===== config.mk =====
export PLATFORM = ihp-sg13g2
export DESIGN_NAME = pong_ball_ctrl
export DESIGN_NICKNAME = d
export VERILOG_FILES = /design/src/rtl/pong_ball_ctrl.sv
export SDC_FILE = /design/constraint.sdc
export NUM_CORES = 1
export LEC_CHECK = 0
export ABC_CLOCK_PERIOD_IN_PS = 1500
export BUFFER_PORTS_ARGS = -buffer_cell sg13g2_buf_2
export CORE_UTILIZATION = 40
export DETAILED_ROUTE_END_ITERATION = 10
export GPL_ROUTABILITY_DRIVEN = 0
export PLACE_DENSITY = 0.62
export SYNTH_ARGS = -nofsm -noshare
export SYNTH_HDL_FRONTEND = slang
export SYNTH_SLANG_ARGS = --single-unit

===== constraint.sdc =====
create_clock -name clk_game -period 1.5 [get_ports clk_game]
set_input_delay 0.225 -clock clk_game [delete_from_list [all_inputs] [get_ports clk_game]]
set_output_delay 0.225 -clock clk_game [all_outputs]
set_load 0.02 [all_outputs]

===== src/rtl/pong_ball_ctrl.sv =====
// Ball/score controller for a 16-LED pong game on a single game clock.
// Define PONG_SPEEDUP_EN to shorten the step period by one on every successful return.
module pong_ball_ctrl #(
  parameter int STEP_TICKS = 8,
  parameter int HOLD_TICKS = 16,
  parameter int WIN_SCORE  = 7
) (
  input  logic       clk_game,
  input  logic       rst_n,
  input  logic       btn_l,
  input  logic       btn_r,
  output logic [5:0] counter,
  output logic [3:0] score_l,
  output logic [3:0] score_r,
  output logic       game_over
);

  // One timer serves both the ball step and the point hold, so it must fit either.
  localparam int TW = (HOLD_TICKS > 63) ? $clog2(HOLD_TICKS + 1) : 6;

  localparam logic [5:0] POS_R      = 6'd1;
  localparam logic [5:0] POS_L      = 6'd16;
  localparam logic [5:0] CODE_POINT = 6'd17;
  localparam logic [5:0] CODE_OVER  = 6'd63;
  localparam logic [5:0] STEP_INIT  = 6'(STEP_TICKS);
  localparam logic [3:0] WIN        = 4'(WIN_SCORE);

  typedef enum logic [2:0] {
    IDLE,
    MOVE_L,
    MOVE_R,
    POINT,
    OVER
  } state_t;

  state_t          state_q, state_d;
  logic [5:0]      counter_q, counter_d;
  logic [3:0]      score_l_q, score_l_d;
  logic [3:0]      score_r_q, score_r_d;
  logic            game_over_q, game_over_d;
  logic [TW-1:0]   timer_q, timer_d;
  logic            hit_q, hit_d;
  logic            btn_l_q, btn_r_q;
  logic            armed_q;
  logic            press_l, press_r;
  logic            step_done, hold_done;
  logic [5:0]      period;

`ifdef PONG_SPEEDUP_EN
  logic [5:0]      period_q, period_d;
  assign period = period_q;
`else
  assign period = STEP_INIT;
`endif

  // armed_q masks the first cycle after reset so a button held through release is not a press.
  assign press_l   = btn_l & ~btn_l_q & armed_q;
  assign press_r   = btn_r & ~btn_r_q & armed_q;
  assign step_done = (timer_q == TW'(period - 6'd1));
  assign hold_done = (timer_q == TW'(HOLD_TICKS - 1));

  always_comb begin
    state_d   = state_q;
    counter_d = counter_q;
    score_l_d = score_l_q;
    score_r_d = score_r_q;
    timer_d   = timer_q + TW'(1);
    hit_d     = hit_q;
`ifdef PONG_SPEEDUP_EN
    period_d  = period_q;
`endif
    case (state_q)
      IDLE: begin
        counter_d = 6'd0;
        timer_d   = '0;
        hit_d     = 1'b0;
        if (press_l) begin
          state_d   = MOVE_R;
          counter_d = POS_L;
`ifdef PONG_SPEEDUP_EN
          period_d  = STEP_INIT;
`endif
        end else if (press_r) begin
          state_d   = MOVE_L;
          counter_d = POS_R;
`ifdef PONG_SPEEDUP_EN
          period_d  = STEP_INIT;
`endif
        end
      end
      MOVE_L: begin
        if (counter_q == POS_L && press_l) hit_d = 1'b1;
        if (step_done) begin
          timer_d = '0;
          if (counter_q != POS_L) begin
            counter_d = counter_q + 6'd1;
          end else if (hit_q || press_l) begin
            state_d   = MOVE_R;
            counter_d = POS_L - 6'd1;
            hit_d     = 1'b0;
`ifdef PONG_SPEEDUP_EN
            period_d  = (period_q > 6'd2) ? period_q - 6'd1 : period_q;
`endif
          end else begin
            state_d   = POINT;
            counter_d = CODE_POINT;
            hit_d     = 1'b0;
            if (score_r_q < WIN) score_r_d = score_r_q + 4'd1;
          end
        end
      end
      MOVE_R: begin
        if (counter_q == POS_R && press_r) hit_d = 1'b1;
        if (step_done) begin
          timer_d = '0;
          if (counter_q != POS_R) begin
            counter_d = counter_q - 6'd1;
          end else if (hit_q || press_r) begin
            state_d   = MOVE_L;
            counter_d = POS_R + 6'd1;
            hit_d     = 1'b0;
`ifdef PONG_SPEEDUP_EN
            period_d  = (period_q > 6'd2) ? period_q - 6'd1 : period_q;
`endif
          end else begin
            state_d   = POINT;
            counter_d = CODE_POINT;
            hit_d     = 1'b0;
            if (score_l_q < WIN) score_l_d = score_l_q + 4'd1;
          end
        end
      end
      POINT: begin
        if (hold_done) begin
          timer_d = '0;
          if (score_l_q == WIN || score_r_q == WIN) begin
            state_d   = OVER;
            counter_d = CODE_OVER;
          end else begin
            state_d   = IDLE;
            counter_d = 6'd0;
          end
        end
      end
      OVER: begin
        counter_d = CODE_OVER;
        timer_d   = '0;
        if (press_l || press_r) begin
          state_d   = IDLE;
          counter_d = 6'd0;
          score_l_d = 4'd0;
          score_r_d = 4'd0;
        end
      end
      default: begin
        state_d   = IDLE;
        counter_d = 6'd0;
        timer_d   = '0;
        hit_d     = 1'b0;
      end
    endcase
    game_over_d = (state_d == OVER);
  end

  always_ff @(posedge clk_game or negedge rst_n) begin
    if (!rst_n) begin
      state_q     <= IDLE;
      counter_q   <= 6'd0;
      score_l_q   <= 4'd0;
      score_r_q   <= 4'd0;
      game_over_q <= 1'b0;
      timer_q     <= '0;
      hit_q       <= 1'b0;
      btn_l_q     <= 1'b0;
      btn_r_q     <= 1'b0;
      armed_q     <= 1'b0;
`ifdef PONG_SPEEDUP_EN
      period_q    <= STEP_INIT;
`endif
    end else begin
      state_q     <= state_d;
      counter_q   <= counter_d;
      score_l_q   <= score_l_d;
      score_r_q   <= score_r_d;
      game_over_q <= game_over_d;
      timer_q     <= timer_d;
      hit_q       <= hit_d;
      btn_l_q     <= btn_l;
      btn_r_q     <= btn_r;
      armed_q     <= 1'b1;
`ifdef PONG_SPEEDUP_EN
      period_q    <= period_d;
`endif
    end
  end

  assign counter   = counter_q;
  assign score_l   = score_l_q;
  assign score_r   = score_r_q;
  assign game_over = game_over_q;

endmodule


* After elaboration in Yosys (flattened, before gate mapping)
Index checks and enable logic that the tools add are counted.
Storage, ports and cells: memories kept 0, bits in read-only memories 0, word-level logic and storage cells 105, RAM bits 0, flip-flop bits (word level) 28, bits in latches 0
Cells by class: equality and inequality tests 23, multipliers 0, shift operators 0, reduce and logical (&&, ||, !) cells 14, bitwise operators 6, mux-type cells 45, magnitude comparators 2, add/sub/neg operators 5, div/mod/pow operators 0
Operators by type and width (number):
- $mux W6 | 9
- $mux W4 | 9
- $pmux W6 S5 | 1
- $mux W3 | 9
- $ne A2 B2 Y1 const B | 10
- $pmux W4 S2 | 2
- $mux W5 | 3
- $pmux W3 S5 | 1
- $add A6 B1 Y6 const B | 2
- $pmux W6 S2 | 1
- $reduce_and A6 Y1 | 2
- $add A4 B1 Y4 const B | 2
- $eq A4 B3 Y1 const B | 2
- $lt A4 B3 Y1 const B | 2
- $mux W1 | 8
- $eq A3 B2 Y1 const B | 2
- $eq A3 B3 Y1 const B | 2
- $eq A6 B1 Y1 const B | 1
- $eq A6 B3 Y1 const B | 1
- $eq A6 B4 Y1 const B | 1
- $eq A6 B5 Y1 const B | 1
- $ne A6 B1 Y1 const B | 1
- $ne A6 B5 Y1 const B | 1
- $sub A6 B1 Y6 const B | 1
- 11 further kinds | 21

* Logic depth before layout (Yosys ltp)
Gate-level depths: netlist of run 1.
depth in word-level cells 9, mapped depth 8, gate-level depth less buffers 6

* Least setup slack after synthesis of run 1
OpenSTA, ideal clock, no wires.
kind reg2reg, start point register counter_q[0] (netlist: counter[0]), end point register score_r_q[2] (netlist: score_r[2]), buffers on the path 1, stages on the path, launching flop included 8, library setup time 0.125 ns, clock period less this slack 1.252 ns, path slack 0.248 ns, arrival 1.126 ns, data required time 1.375 ns, cell sequence dfrbpq_1 -> buf_8 -> or4_1 -> nand2b_2 -> o21ai_1 -> and2_1 -> nand3_1 -> a21oi_1
On the way: cells in the longest elaborated chain, start to end 3
Ends and longest elaborated chain:
- from (decl) | RTL line 37 | logic [5:0] counter_q, counter_d;
- from (signal assigned) | RTL line 182 | counter_q <= counter_d;
- $ne A6 B5 Y1 | RTL line 95 | if (counter_q != POS_L) begin
- $ne A2 B2 Y1 (no line)
- $reduce_and A6 Y1 (no line)
- to (signal assigned) | RTL line 184 | score_r_q <= score_r_d;
- to (decl) | RTL line 39 | logic [3:0] score_r_q, score_r_d;
No other way between the ends. A chain may end at the register's enable or synchronous reset.

* Worst setup path in the final report of run 1
start point register counter_q[1] (netlist: counter[1]), end point register score_r_q[2] (netlist: score_r[2])
The elaborated chain is that of the path after synthesis.

==> results of run 1 <==
==> power by group <==
group / switching, mW / internal (mW)
logic: 0.494 / 0.410
clock network: 0.149 / 0.125
registers: 0.141 / 1.21
==> per-layer routing <==
layer	vias up	track usage (%)	part of all wire, %
Metal5	-	0	0
Metal3	15	8.825	47
Metal1	771	-	-
Metal2	670	11.74	52
Metal4	0	0	0.81
==> layout by cell type (no fill, tap or decap), drive strengths merged <==
| cell type | instances |
|---|---|
| and3 | 3 |
| tiehi | 1 |
| nor4 | 5 |
| nor2 | 26 |
| a21o | 3 |
| a21oi | 13 |
| o21ai | 18 |
| and2 | 5 |
| nand3 | 14 |
| dfrbpq | 27 |
| buf | 37 |
| xnor2 | 4 |
| xor2 | 4 |
| mux2 | 4 |
| nor3 | 7 |
| a22oi | 4 |
| or4 | 1 |
| nor2b | 10 |
| a221oi | 1 |
| nand2b | 5 |
| inv | 8 |
| nand3b | 5 |
| and4 | 2 |
| nand4 | 3 |
| nand2 | 17 |
| or2 | 3 |
==> registers in the layout, indices dropped and copies added, names as in the netlist, 2 cells and up <==
signal,flops
counter,6
timer_q,6
score_l,4
score_r,4
state_q,2
==> cells by family after synthesis <==
logic type             count (synthesis)
AO/OA/AOI/OAI                         39
flip-flops                            27
multiplexers                           4
XOR/XNOR                               8
buffers and inverters                 14
AND/OR/NAND/NOR                      106
other                                  1
==> final timing paths <==
path | slack (ns) | to | startpoint | depth (start not counted)
worst max-delay path | 0.17 | score_r[2] | counter[1] | 6
worst min-delay path | 0.13 | btn_r_q | btn_r | 1
worst max register to register | 0.17 | score_r[2] | counter[1] | 6
worst min register to register | 0.31 | score_r[2] | score_r[2] | 2
max in group asynchronous | 0.95 | game_over | rst_n | 2
min in group asynchronous | 0.25 | score_l[3] | rst_n | 1
==> area by class of cell <==
type / count / share of cell area [%]
multi-input cells: 157 / 47.17
flip-flops and latches: 27 / 40.79
repair buffers: 32 / 8.226
clock buffers: 5 / 2.238
inverters: 7 / 1.175
tie cells: 1 / 0.2238
clock inverters: 1 / 0.1679
==> stage by stage <==
stage               setup slack, ns  total power, mW  area [µm²]
finish                       0.1739            2.534        3242
global route                0.04875            2.697        3242
CTS                          0.1686            2.549        3242
detailed placement           0.1962            2.269        3164
global placement             0.2461            2.269        3164
floorplan                    0.2484            2.079        2999
==> results by group, run 1 <==
Routing
  – DRC violation count after routing: 0
  – Average wire per standard cell: 22.64 µm
  – First DRT Iteration DRCs: 90
  – Vias after detailed routing: 1456
  – Metal2 routed wirelength after detailed routing: 2697 µm
  – Wire length reported by the detailed router: 5207 µm
  – Metal3 Routed Length: 2466 µm
  – WL Metal4: 42 µm
  – Antenna viol nets, final: 0
  – Via-to-Cell Ratio: 6.330
  – Iteration count of the initial detailed-routing pass: 4

STA
  – Max-slew violations: 0
  – Worst-margin pin slew: 0.2594 ns
  – Endpoints failing setup: 0
  – Sum of negative setup slack: 0 ns
  – Unrepaired setup endpoints after global routing: false
  – Post-layout min period: 1.326 ns
  – Number of failing hold endpoints at the final stage: 0
  – Share of the clock period used by the worst path: 88.41%
  – Max Clock Freq: 754.1 MHz
  – Max-Slew Margin vs Limit: 89.65%
  – Post-Route Hold Slack: 0.1268 ns
  – Worst clock skew on the final layout: 0.004837 ns
  – Max-fanout violation count: 0

Critical path
  – Chain of cells forming the critical path: or4_1 -> nand2b_2 -> o21ai_1 -> and2_1 -> nand3_1 -> a21oi_1
  – Bufs and invs on worst path: 0
  – Cell with the biggest individual delay on the critical path: sg13g2_or4_1
  – Startpoint class of the critical path: flip-flop
  – Peak per-stage delay on the critical path: 0.27 ns
  – Required time of the critical path: 1.58 ns
  – Crit. End Element: flip-flop
  – Highest fanout seen on the critical path: 8
  – CP Class: reg -> reg
  – Data arrival time at the worst-slack endpoint: 1.40 ns
  – Family of cells with the greatest summed delay on the critical path: simple AND/OR/NAND/NOR gates

Yosys
  – Net count of the mapped netlist: 203
  – Count of unique library cells instantiated by Yosys: 33
  – Top post-synthesis cells by count: sg13g2_dfrbpq_1, sg13g2_nor2_1, sg13g2_o21ai_1
  – Top cells by area, synth: sg13g2_dfrbpq_1, sg13g2_nor2_1, sg13g2_o21ai_1
  – Share of the synthesized area in compound gates (AO/OA/AOI/OAI): 12.58%
  – Sequential-to-total area share from yosys stat: 44.10%
  – Gate count after technology mapping: 199
  – Warnings from Yosys: 1
  – Proportion of netlist area held by the largest area contributor: 44.10%
  – Post-synth design cell area: 2999 µm²
  – Average cell area after synthesis: 15.07 µm²
  – Top cell type by total area after synthesis: sg13g2_dfrbpq_1
  – Fraction of synthesized cell area in xor and xnor cells: 3.872%
  – Largest family of logic cells by synthesized area: simple AND/OR/NAND/NOR gates
  – Simple-gate share of the synthesized area: 32.00%
  – Most used flip-flop cell after synthesis: sg13g2_dfrbpq_1
  – Count of state elements after synthesis: 27
  – Most frequent cell after synthesis: sg13g2_dfrbpq_1
  – Multiplexer fraction of the synthesized cell area: 2.541%

Floorplanning
  – Inserted tap cell count: 0
  – Core Box Area: 7145 µm²
  – Die Width: 121.6 µm
  – Die area: 14780 µm²
  – Boundary pin count: 19
  – Height of the die: 121.6 µm
  – FP Rows: 22
  – Initial cell density of the core: 41.98%

Clock network
  – Max Root-Sink Buffers: 2
  – Post-CTS Setup Inserts: 0
  – Clock tree from TritonCTS: done
  – Number of CTS-inserted buffers: 5
  – Hold buffers post-CTS: 0
  – Root cell of the clock tree: sg13g2_buf_4
  – Resize count post-CTS: 0
  – Clock latency on the worst-skew pair: 0.20 ns
  – Clock Pin Slew Worst Setup and Hold Paths: 0.05 ns
  – # clock sinks: 27
  – H-tree depth: 2

Job
  – Total of max-cap violations: 0

Finish
  – Number of nets in the layout: 235
  – Total area of multi-input combinational cells: 1530 µm²
  – Finished Layout Cells: 230
  – Fraction of the core area covered by cells at the end of the flow: 45.38%
  – Area delta synth->final: 8.106%
  – Share of layout cells above drive strength 1: 13.04%
  – Fill cell count: 439
  – FF/Latch Area: 1323 µm²
  – Antenna diode count: 0

GRT
  – GRT Resource Usage Total: 5.063%
  – Number of antenna violations at the first check in global routing: 0
  – Grt ovf: 0
  – Via count of the first global-routing pass: 1519
  – Maximum number of pins on one net before global-route repair: 9
  – Wire length of the first global-routing pass: 8402 µm

Hold path
  – Path class of the lowest-slack min-delay path: in -> reg

Placed design
  – HPWL reported at the end of detailed placement: 4068 µm
  – Number of port buffers: 18
  – # placed instances: 224

Power and ir drop
  – Power Dens Cells: 781.6 nW/µm²
  – Lkg Pwr: 257.9 nW
  – Peak supply drop: 7.103 mV

Status
  – Status: finished clean
No activity file was read; power rests on OpenSTA's default activity.
==> run 2: changes to the inputs <==
Settings changed: REMOVE_ABC_BUFFERS set to 1.
==> run 2 against run 1 <==
Design area hardly changed. Non-clock buffer count unchanged. Sequential share of layout area about the same. Clock-buffer cell count unchanged. Routed wire length increased by 1.2%. Total power grew 0.28%. Combinational power rose by 2%. Die area did not move. Setup slack better by 0.023 ns. First-iteration DRC count grew 11%. Cell count did not move.
==> results by group, run 2 (synthesis gave the netlist of run 1 again) <==
Status
  – Status: finished clean

Clock network
  – Clock latency on the worst-skew pair: 0.20 ns (about the same)
  – # clock sinks: 27 (unchanged)
  – Hold buffers post-CTS: 0 (unchanged)
  – Number of CTS-inserted buffers: 5 (unchanged)
  – Clock Pin Slew Worst Setup and Hold Paths: 0.05 ns (about the same)
  – Root cell of the clock tree: sg13g2_buf_4
  – Clock tree from TritonCTS: done
  – H-tree depth: 2 (unchanged)
  – Post-CTS Setup Inserts: 0 (unchanged)
  – Max Root-Sink Buffers: 2 (unchanged)
  – Resize count post-CTS: 0 (unchanged)

Routing
  – Antenna viol nets, final: 0 (unchanged)
  – DRC violation count after routing: 0 (unchanged)
  – Iteration count of the initial detailed-routing pass: 4 (unchanged)
  – First DRT Iteration DRCs: 100 (+11%)
  – Vias after detailed routing: 1485 (+2.0%)
  – Via-to-Cell Ratio: 6.457 (+2.0%)
  – Wire length reported by the detailed router: 5268 µm (+1.2%)
  – Average wire per standard cell: 22.90 µm (+1.2%)

GRT
  – Via count of the first global-routing pass: 1509 (-0.66%)
  – GRT Resource Usage Total: 5.288% (+0.22 points)
  – Wire length of the first global-routing pass: 8740 µm (+4.0%)
  – Number of antenna violations at the first check in global routing: 0 (unchanged)
  – Maximum number of pins on one net before global-route repair: 9 (unchanged)
  – Grt ovf: 0 (unchanged)

Floorplanning
  – Core Box Area: 7145 µm² (unchanged)
  – Die area: 14780 µm² (unchanged)
  – Initial cell density of the core: 41.98% (unchanged)
  – Boundary pin count: 19 (unchanged)
  – Height of the die: 121.6 µm (unchanged)
  – FP Rows: 22 (unchanged)
  – Inserted tap cell count: 0 (unchanged)
  – Die Width: 121.6 µm (unchanged)

Hold path
  – Path class of the lowest-slack min-delay path: in -> reg
  – Endpoint with the worst hold slack: btn_r_q
  – Hold Path Depth: 1 (unchanged)
  – Beginning of the worst hold path: btn_r

Critical path
  – Number of cell instances on the worst register-to-register path: 6 (unchanged)
  – Startpoint class of the critical path: flip-flop
  – Data arrival time at the worst-slack endpoint: 1.38 ns (-0.02 ns)
  – Reg-to-reg startpoint: counter[1]
  – CP Class: reg -> reg
  – Register-to-register setup slack: 0.20 ns (+0.02 ns)
  – Crit. End Element: flip-flop
  – Reg-to-reg critical path endpoint: score_r[2]
  – Required time of the critical path: 1.58 ns (about the same)
  – Highest fanout seen on the critical path: 8 (unchanged)

STA
  – Post-Route Hold Slack: 0.1270 ns (+0.0002430 ns)
  – Unrepaired setup endpoints after global routing: false
  – Max Clock Freq: 767.5 MHz (+1.8%)
  – Max-slew violations: 0 (unchanged)
  – Worst-margin pin slew: 0.2798 ns (+0.02039 ns)
  – Worst clock skew on the final layout: 0.003580 ns (-0.001258 ns)
  – Share of the clock period used by the worst path: 86.87% (-1.5 points)
  – Max-fanout violation count: 0 (unchanged)
  – Sum of negative setup slack: 0 ns (unchanged)
  – Endpoints failing setup: 0 (unchanged)
  – Number of failing hold endpoints at the final stage: 0 (unchanged)
  – Max-Slew Margin vs Limit: 88.84% (-0.81 points)
  – Post-layout min period: 1.303 ns (-0.02309 ns)

Power and ir drop
  – Proportion of total power due to net switching: 31.18% (+0.24 points)
  – Combinational group share of total power: 36.2% (+0.5 points)
  – Peak supply drop: 5.440 mV (-23%)
  – Overall power consumption: 2.541 mW (+0.28%)
  – Register share of total power: 53.0% (-0.5 points)
  – Switching Power: 0.7923 mW (+1.1%)
  – Lkg Pwr: 256.6 nW (-0.49%)
  – Power Internal: 1.749 mW (about the same)
  – Clock network fraction of design power: 10.9% (about the same)
  – Power Dens Cells: 784.2 nW/µm² (+0.33%)

Finish
  – Share of layout cells above drive strength 1: 12.61% (-0.43 points)
  – Total area of multi-input combinational cells: 1530 µm² (unchanged)
  – Antenna diode count: 0 (unchanged)
  – Leading cell type in the layout, fill and taps excluded: sg13g2_dfrbpq_1
  – Area delta synth->final: 8.046% (about the same)
  – Fraction of the core area covered by cells at the end of the flow: 45.35% (about the same)
  – FF/Latch Area: 1323 µm² (unchanged)
  – Number of nets in the layout: 235 (unchanged)
  – Top library cells by usage in the layout, fill and taps aside: sg13g2_dfrbpq_1, sg13g2_nor2_1, sg13g2_o21ai_1, sg13g2_buf_2, sg13g2_nand2_1
  – Fill cell count: 448 (+2.1%)

Job
  – Total of max-cap violations: 0 (unchanged)

Placed design
  – HPWL reported at the end of detailed placement: 4141 µm (+1.8%)
  – Number of port buffers: 18 (unchanged)
-- run 2: cell count changes in the layout (fill, tap and decap cells not counted) --
| cell | before | now |
|---|---|---|
| sg13g2_buf_1 | 13 | 14 |
| sg13g2_buf_2 | 19 | 18 |
-- run 2: worst max path at each step --
stage                           from    endpoint  slack [ns]  depth (start not counted)
after floorplan           counter[0]  score_r[2]        0.28                          6
after global placement    counter[1]  score_r[2]        0.22                          6
after detailed placement  counter[1]  score_r[2]        0.23                          6
after CTS                 counter[1]  score_r[2]        0.22                          6
after global routing      state_q[1]  counter[3]        0.07                          7
final                     counter[1]  score_r[2]        0.20                          6
-- run 2: power groups by stage --
stage / clock network (mW) / registers, mW / logic (mW)
6_report: 0.276 / 1.35 / 0.920
5_1_grt: 0.309 / 1.37 / 1.03
4_1_cts: 0.288 / 1.34 / 0.915
3_5_place_dp: 0 / 1.36 / 0.907
3_3_place_gp: 0 / 1.36 / 0.912
2_1_floorplan: 0 / 1.44 / 0.593
-- run 2: critical path, cell delays in order (launching register included) --
cell and delay [ns]:
sg13g2_dfrbpq_1 0.25, sg13g2_or4_1 0.27, sg13g2_nand2b_2 0.15, sg13g2_o21ai_1 0.19, sg13g2_and2_1 0.16, sg13g2_nand3_1 0.09
sg13g2_a21oi_1 0.08
-- run 2: cell type report --
cell class | instances | area share (%)
clock buffer | 5 | 2.240
clock inverter | 1 | 0.1680
inverter | 7 | 1.176
multi-input combinational | 157 | 47.20
sequential | 27 | 40.82
tie | 1 | 0.2240
timing repair buffer | 32 | 8.175
-- run 2: metal layers --
layer	track usage [%]	vias up	wire (µm)
Metal5	0	-	0
Metal1	-	775	-
Metal3	8.651	30	2465
Metal4	0	0	111
Metal2	12.99	680	2691
-- run 2: through the flow --
| stage | std cells | instance area (µm²) | worst slack [ns] |
|---|---|---|---|
| 6_report | 230 | 3241 | 0.1970 |
| 5_1_grt | 230 | 3241 | 0.07455 |
| 4_1_cts | 230 | 3241 | 0.2185 |
| 3_5_place_dp | 224 | 3163 | 0.2317 |
| 3_3_place_gp | 224 | 3163 | 0.2249 |
| 2_1_floorplan | 192 | 2898 | 0.2788 |
==> run 3: changes to the inputs <==
--- a/config.mk
+++ b/config.mk
@@ -8,7 +8,7 @@
 export ABC_CLOCK_PERIOD_IN_PS = 1500
-export BUFFER_PORTS_ARGS = -buffer_cell sg13g2_buf_2
 export CORE_UTILIZATION = 40
 export DETAILED_ROUTE_END_ITERATION = 10
+export DONT_BUFFER_PORTS = 1
 export GPL_ROUTABILITY_DRIVEN = 0
-export PLACE_DENSITY = 0.62
+export PLACE_DENSITY = 0.59
 export REMOVE_ABC_BUFFERS = 1
==> constraint.sdc (replaced) <==
create_clock -name clk_game -period 1.5 [get_ports clk_game]
set_input_delay 0.3 -clock clk_game [delete_from_list [all_inputs] [get_ports clk_game]]
set_output_delay 0.3 -clock clk_game [all_outputs]
set_load 0.02 [all_outputs]
==> run 3 against run 2 <==
Clock power grew 1%. Cell count fell by 7.8%. Sequential share of layout area is 2.2 points higher. Critical path depth unchanged. Combinational power is 7.1% lower. Routed wire length rose by 2.0%. Global-route usage grew 0.20 points. Critical path type unchanged. Largest cell class unchanged. Largest power group unchanged.
==> results by group, run 3 (synthesis gave the netlist of run 1 again) <==
Status
  – Status: finished clean

Clock network
  – Clock Pin Slew Worst Setup and Hold Paths: 0.05 ns (about the same)
  – Post-CTS Setup Inserts: 0 (unchanged)
  – # clock sinks: 27 (unchanged)
  – Clock tree from TritonCTS: done
  – Clock latency on the worst-skew pair: 0.20 ns (about the same)
  – Hold buffers post-CTS: 0 (unchanged)
  – H-tree depth: 2 (unchanged)
  – Root cell of the clock tree: sg13g2_buf_4
  – Resize count post-CTS: 0 (unchanged)
  – Max Root-Sink Buffers: 2 (unchanged)
  – Number of CTS-inserted buffers: 5 (unchanged)

STA
  – Max-fanout violation count: 0 (unchanged)
  – Max-slew violations: 0 (unchanged)
  – Sum of negative setup slack: 0 ns (unchanged)
  – Worst-margin pin slew: 0.2495 ns (-0.03029 ns)
  – Max Clock Freq: 761.4 MHz (-0.79%)
  – Number of failing hold endpoints at the final stage: 0 (unchanged)
  – Post-layout min period: 1.313 ns (+0.01031 ns)
  – Max-Slew Margin vs Limit: 90.05% (+1.2 points)
  – Share of the clock period used by the worst path: 87.55% (+0.69 points)
  – Worst clock skew on the final layout: 0.006582 ns (+0.003002 ns)
  – Endpoints failing setup: 0 (unchanged)
  – Unrepaired setup endpoints after global routing: false

Critical path
  – Required time of the critical path: 1.57 ns (about the same)
  – Crit. End Element: flip-flop
  – Peak per-stage delay on the critical path: 0.26 ns (about the same)
  – Bufs and invs on worst path: 0 (unchanged)
  – Cell with the biggest individual delay on the critical path: sg13g2_or4_1
  – Family of cells with the greatest summed delay on the critical path: simple AND/OR/NAND/NOR gates
  – CP Class: reg -> reg
  – Data arrival time at the worst-slack endpoint: 1.38 ns (about the same)
  – Startpoint class of the critical path: flip-flop
  – Instance count on the critical path: 6 (unchanged)
  – Number of cell instances on the worst register-to-register path: 6 (unchanged)
  – Highest fanout seen on the critical path: 4 (-4)
  – Chain of cells forming the critical path: or4_1 -> nand2b_2 -> o21ai_1 -> and2_1 -> nand3_1 -> a21oi_1

Routing
  – Average wire per standard cell: 25.33 µm (+11%)
  – Antenna viol nets, final: 0 (unchanged)
  – Vias after detailed routing: 1462 (-1.5%)
  – DRC violation count after routing: 0 (unchanged)
  – First DRT Iteration DRCs: 134 (+34%)
  – Iteration count of the initial detailed-routing pass: 4 (unchanged)
  – Wire length reported by the detailed router: 5371 µm (+2.0%)
  – Via-to-Cell Ratio: 6.896 (+6.8%)

GRT
  – Number of antenna violations at the first check in global routing: 0 (unchanged)
  – GRT Resource Usage Total: 5.485% (+0.20 points)
  – Grt ovf: 0 (unchanged)
  – Wire length of the first global-routing pass: 9244 µm (+5.8%)
  – Maximum number of pins on one net before global-route repair: 28 (+19)
  – Via count of the first global-routing pass: 1476 (-2.2%)

Power and ir drop
  – Combinational group share of total power: 34.1% (-2.1 points)
  – Power Internal: 1.714 mW (-2.0%)
  – Register share of total power: 54.7% (+1.7 points)
  – Peak supply drop: 4.266 mV (-22%)
  – Clock network fraction of design power: 11.2% (+0.3 points)
  – Proportion of total power due to net switching: 31.61% (+0.43 points)
  – Overall power consumption: 2.507 mW (-1.3%)
  – Lkg Pwr: 260.7 nW (+1.6%)
  – Switching Power: 0.7925 mW (about the same)
  – Power Dens Cells: 814.8 nW/µm² (+3.9%)

Finish
  – Top library cells by usage in the layout, fill and taps aside: sg13g2_dfrbpq_1, sg13g2_nor2_1, sg13g2_o21ai_1, sg13g2_nand2_1
  – Antenna diode count: 0 (unchanged)
  – Total area of multi-input combinational cells: 1530 µm² (unchanged)
  – Area delta synth->final: 2.601%
  – Fill cell count: 463 (+3.3%)
  – Leading cell type in the layout, fill and taps excluded: sg13g2_dfrbpq_1
  – Share of layout cells above drive strength 1: 5.189% (-7.4 points)
  – FF/Latch Area: 1323 µm² (unchanged)
  – Number of nets in the layout: 217 (-7.7%)

Placed design
  – Number of port buffers: 0 (-18)
  – HPWL reported at the end of detailed placement: 4192 µm (+1.2%)

Floorplanning
  – Height of the die: 121.6 µm (unchanged)
  – FP Rows: 22 (unchanged)
  – Initial cell density of the core: 41.98% (unchanged)
  – Die area: 14780 µm² (unchanged)
  – Die Width: 121.6 µm (unchanged)
  – Boundary pin count: 19 (unchanged)
  – Inserted tap cell count: 0 (unchanged)
  – Core Box Area: 7145 µm² (unchanged)

Hold path
  – Path class of the lowest-slack min-delay path: in -> reg
  – Hold Path Depth: 0 (-1)

Job
  – Total of max-cap violations: 0 (unchanged)
## run 3: changes by cell type in the layout (fill, tap and decap cells not counted)
cell,before,now
sg13g2_buf_2,18,0
## run 3: power by group through the flow
stage,sequential (mW),clock [mW],combinational [mW]
6_report,1.37,0.280,0.855
3_3_place_gp,1.38,0,0.830
5_1_grt,1.40,0.311,0.964
2_1_floorplan,1.44,0,0.593
3_5_place_dp,1.39,0,0.846
4_1_cts,1.37,0.288,0.853
## run 3: through the flow
stage          hold WS, ns  cells  util (%)  setup WS, ns  cell area, µm²
6_report            0.1265    212     43.07        0.1867            3077
5_1_grt             0.1073    212     43.07       0.04999            3077
4_1_cts             0.1193    212     43.07        0.1732            3077
3_5_place_dp        0.3154    206     41.98        0.1961            2999
3_3_place_gp        0.2936    206     41.98        0.2247            2999
2_1_floorplan       0.2796    192         -        0.2788            2898
## run 3: worst paths after layout
| check | end | start | slack, ns |
|---|---|---|---|
| max | score_r[2] | counter[0] | 0.19 |
| min | btn_l_q | btn_l | 0.13 |
| max reg2reg | score_r[2] | counter[0] | 0.19 |
| min reg2reg | timer_q[0] | timer_q[0] | 0.33 |
| max in group asynchronous | score_l[0] | rst_n | 1.26 |
| min in group asynchronous | counter[2] | rst_n | 0.20 |
## run 3: area by class of cell
type,instances,area share (%)
Multi-Input combinational cell,157,49.71
Tie cell,1,0.2358
Inverter,7,1.238
Clock buffer,5,2.358
Clock inverter,1,0.1769
Timing Repair Buffer,14,3.302
Sequential cell,27,42.98
## run 3: per-layer routing
layer / vias up / wire, µm / GRT usage [%] / part of all wire (%)
Metal5: - / 0 / 0 / 0
Metal4: 0 / 202 / 0.06431 / 3.8
Metal3: 43 / 2246 / 7.957 / 42
Metal2: 679 / 2922 / 14.73 / 54
Metal1: 740 / - / - / -
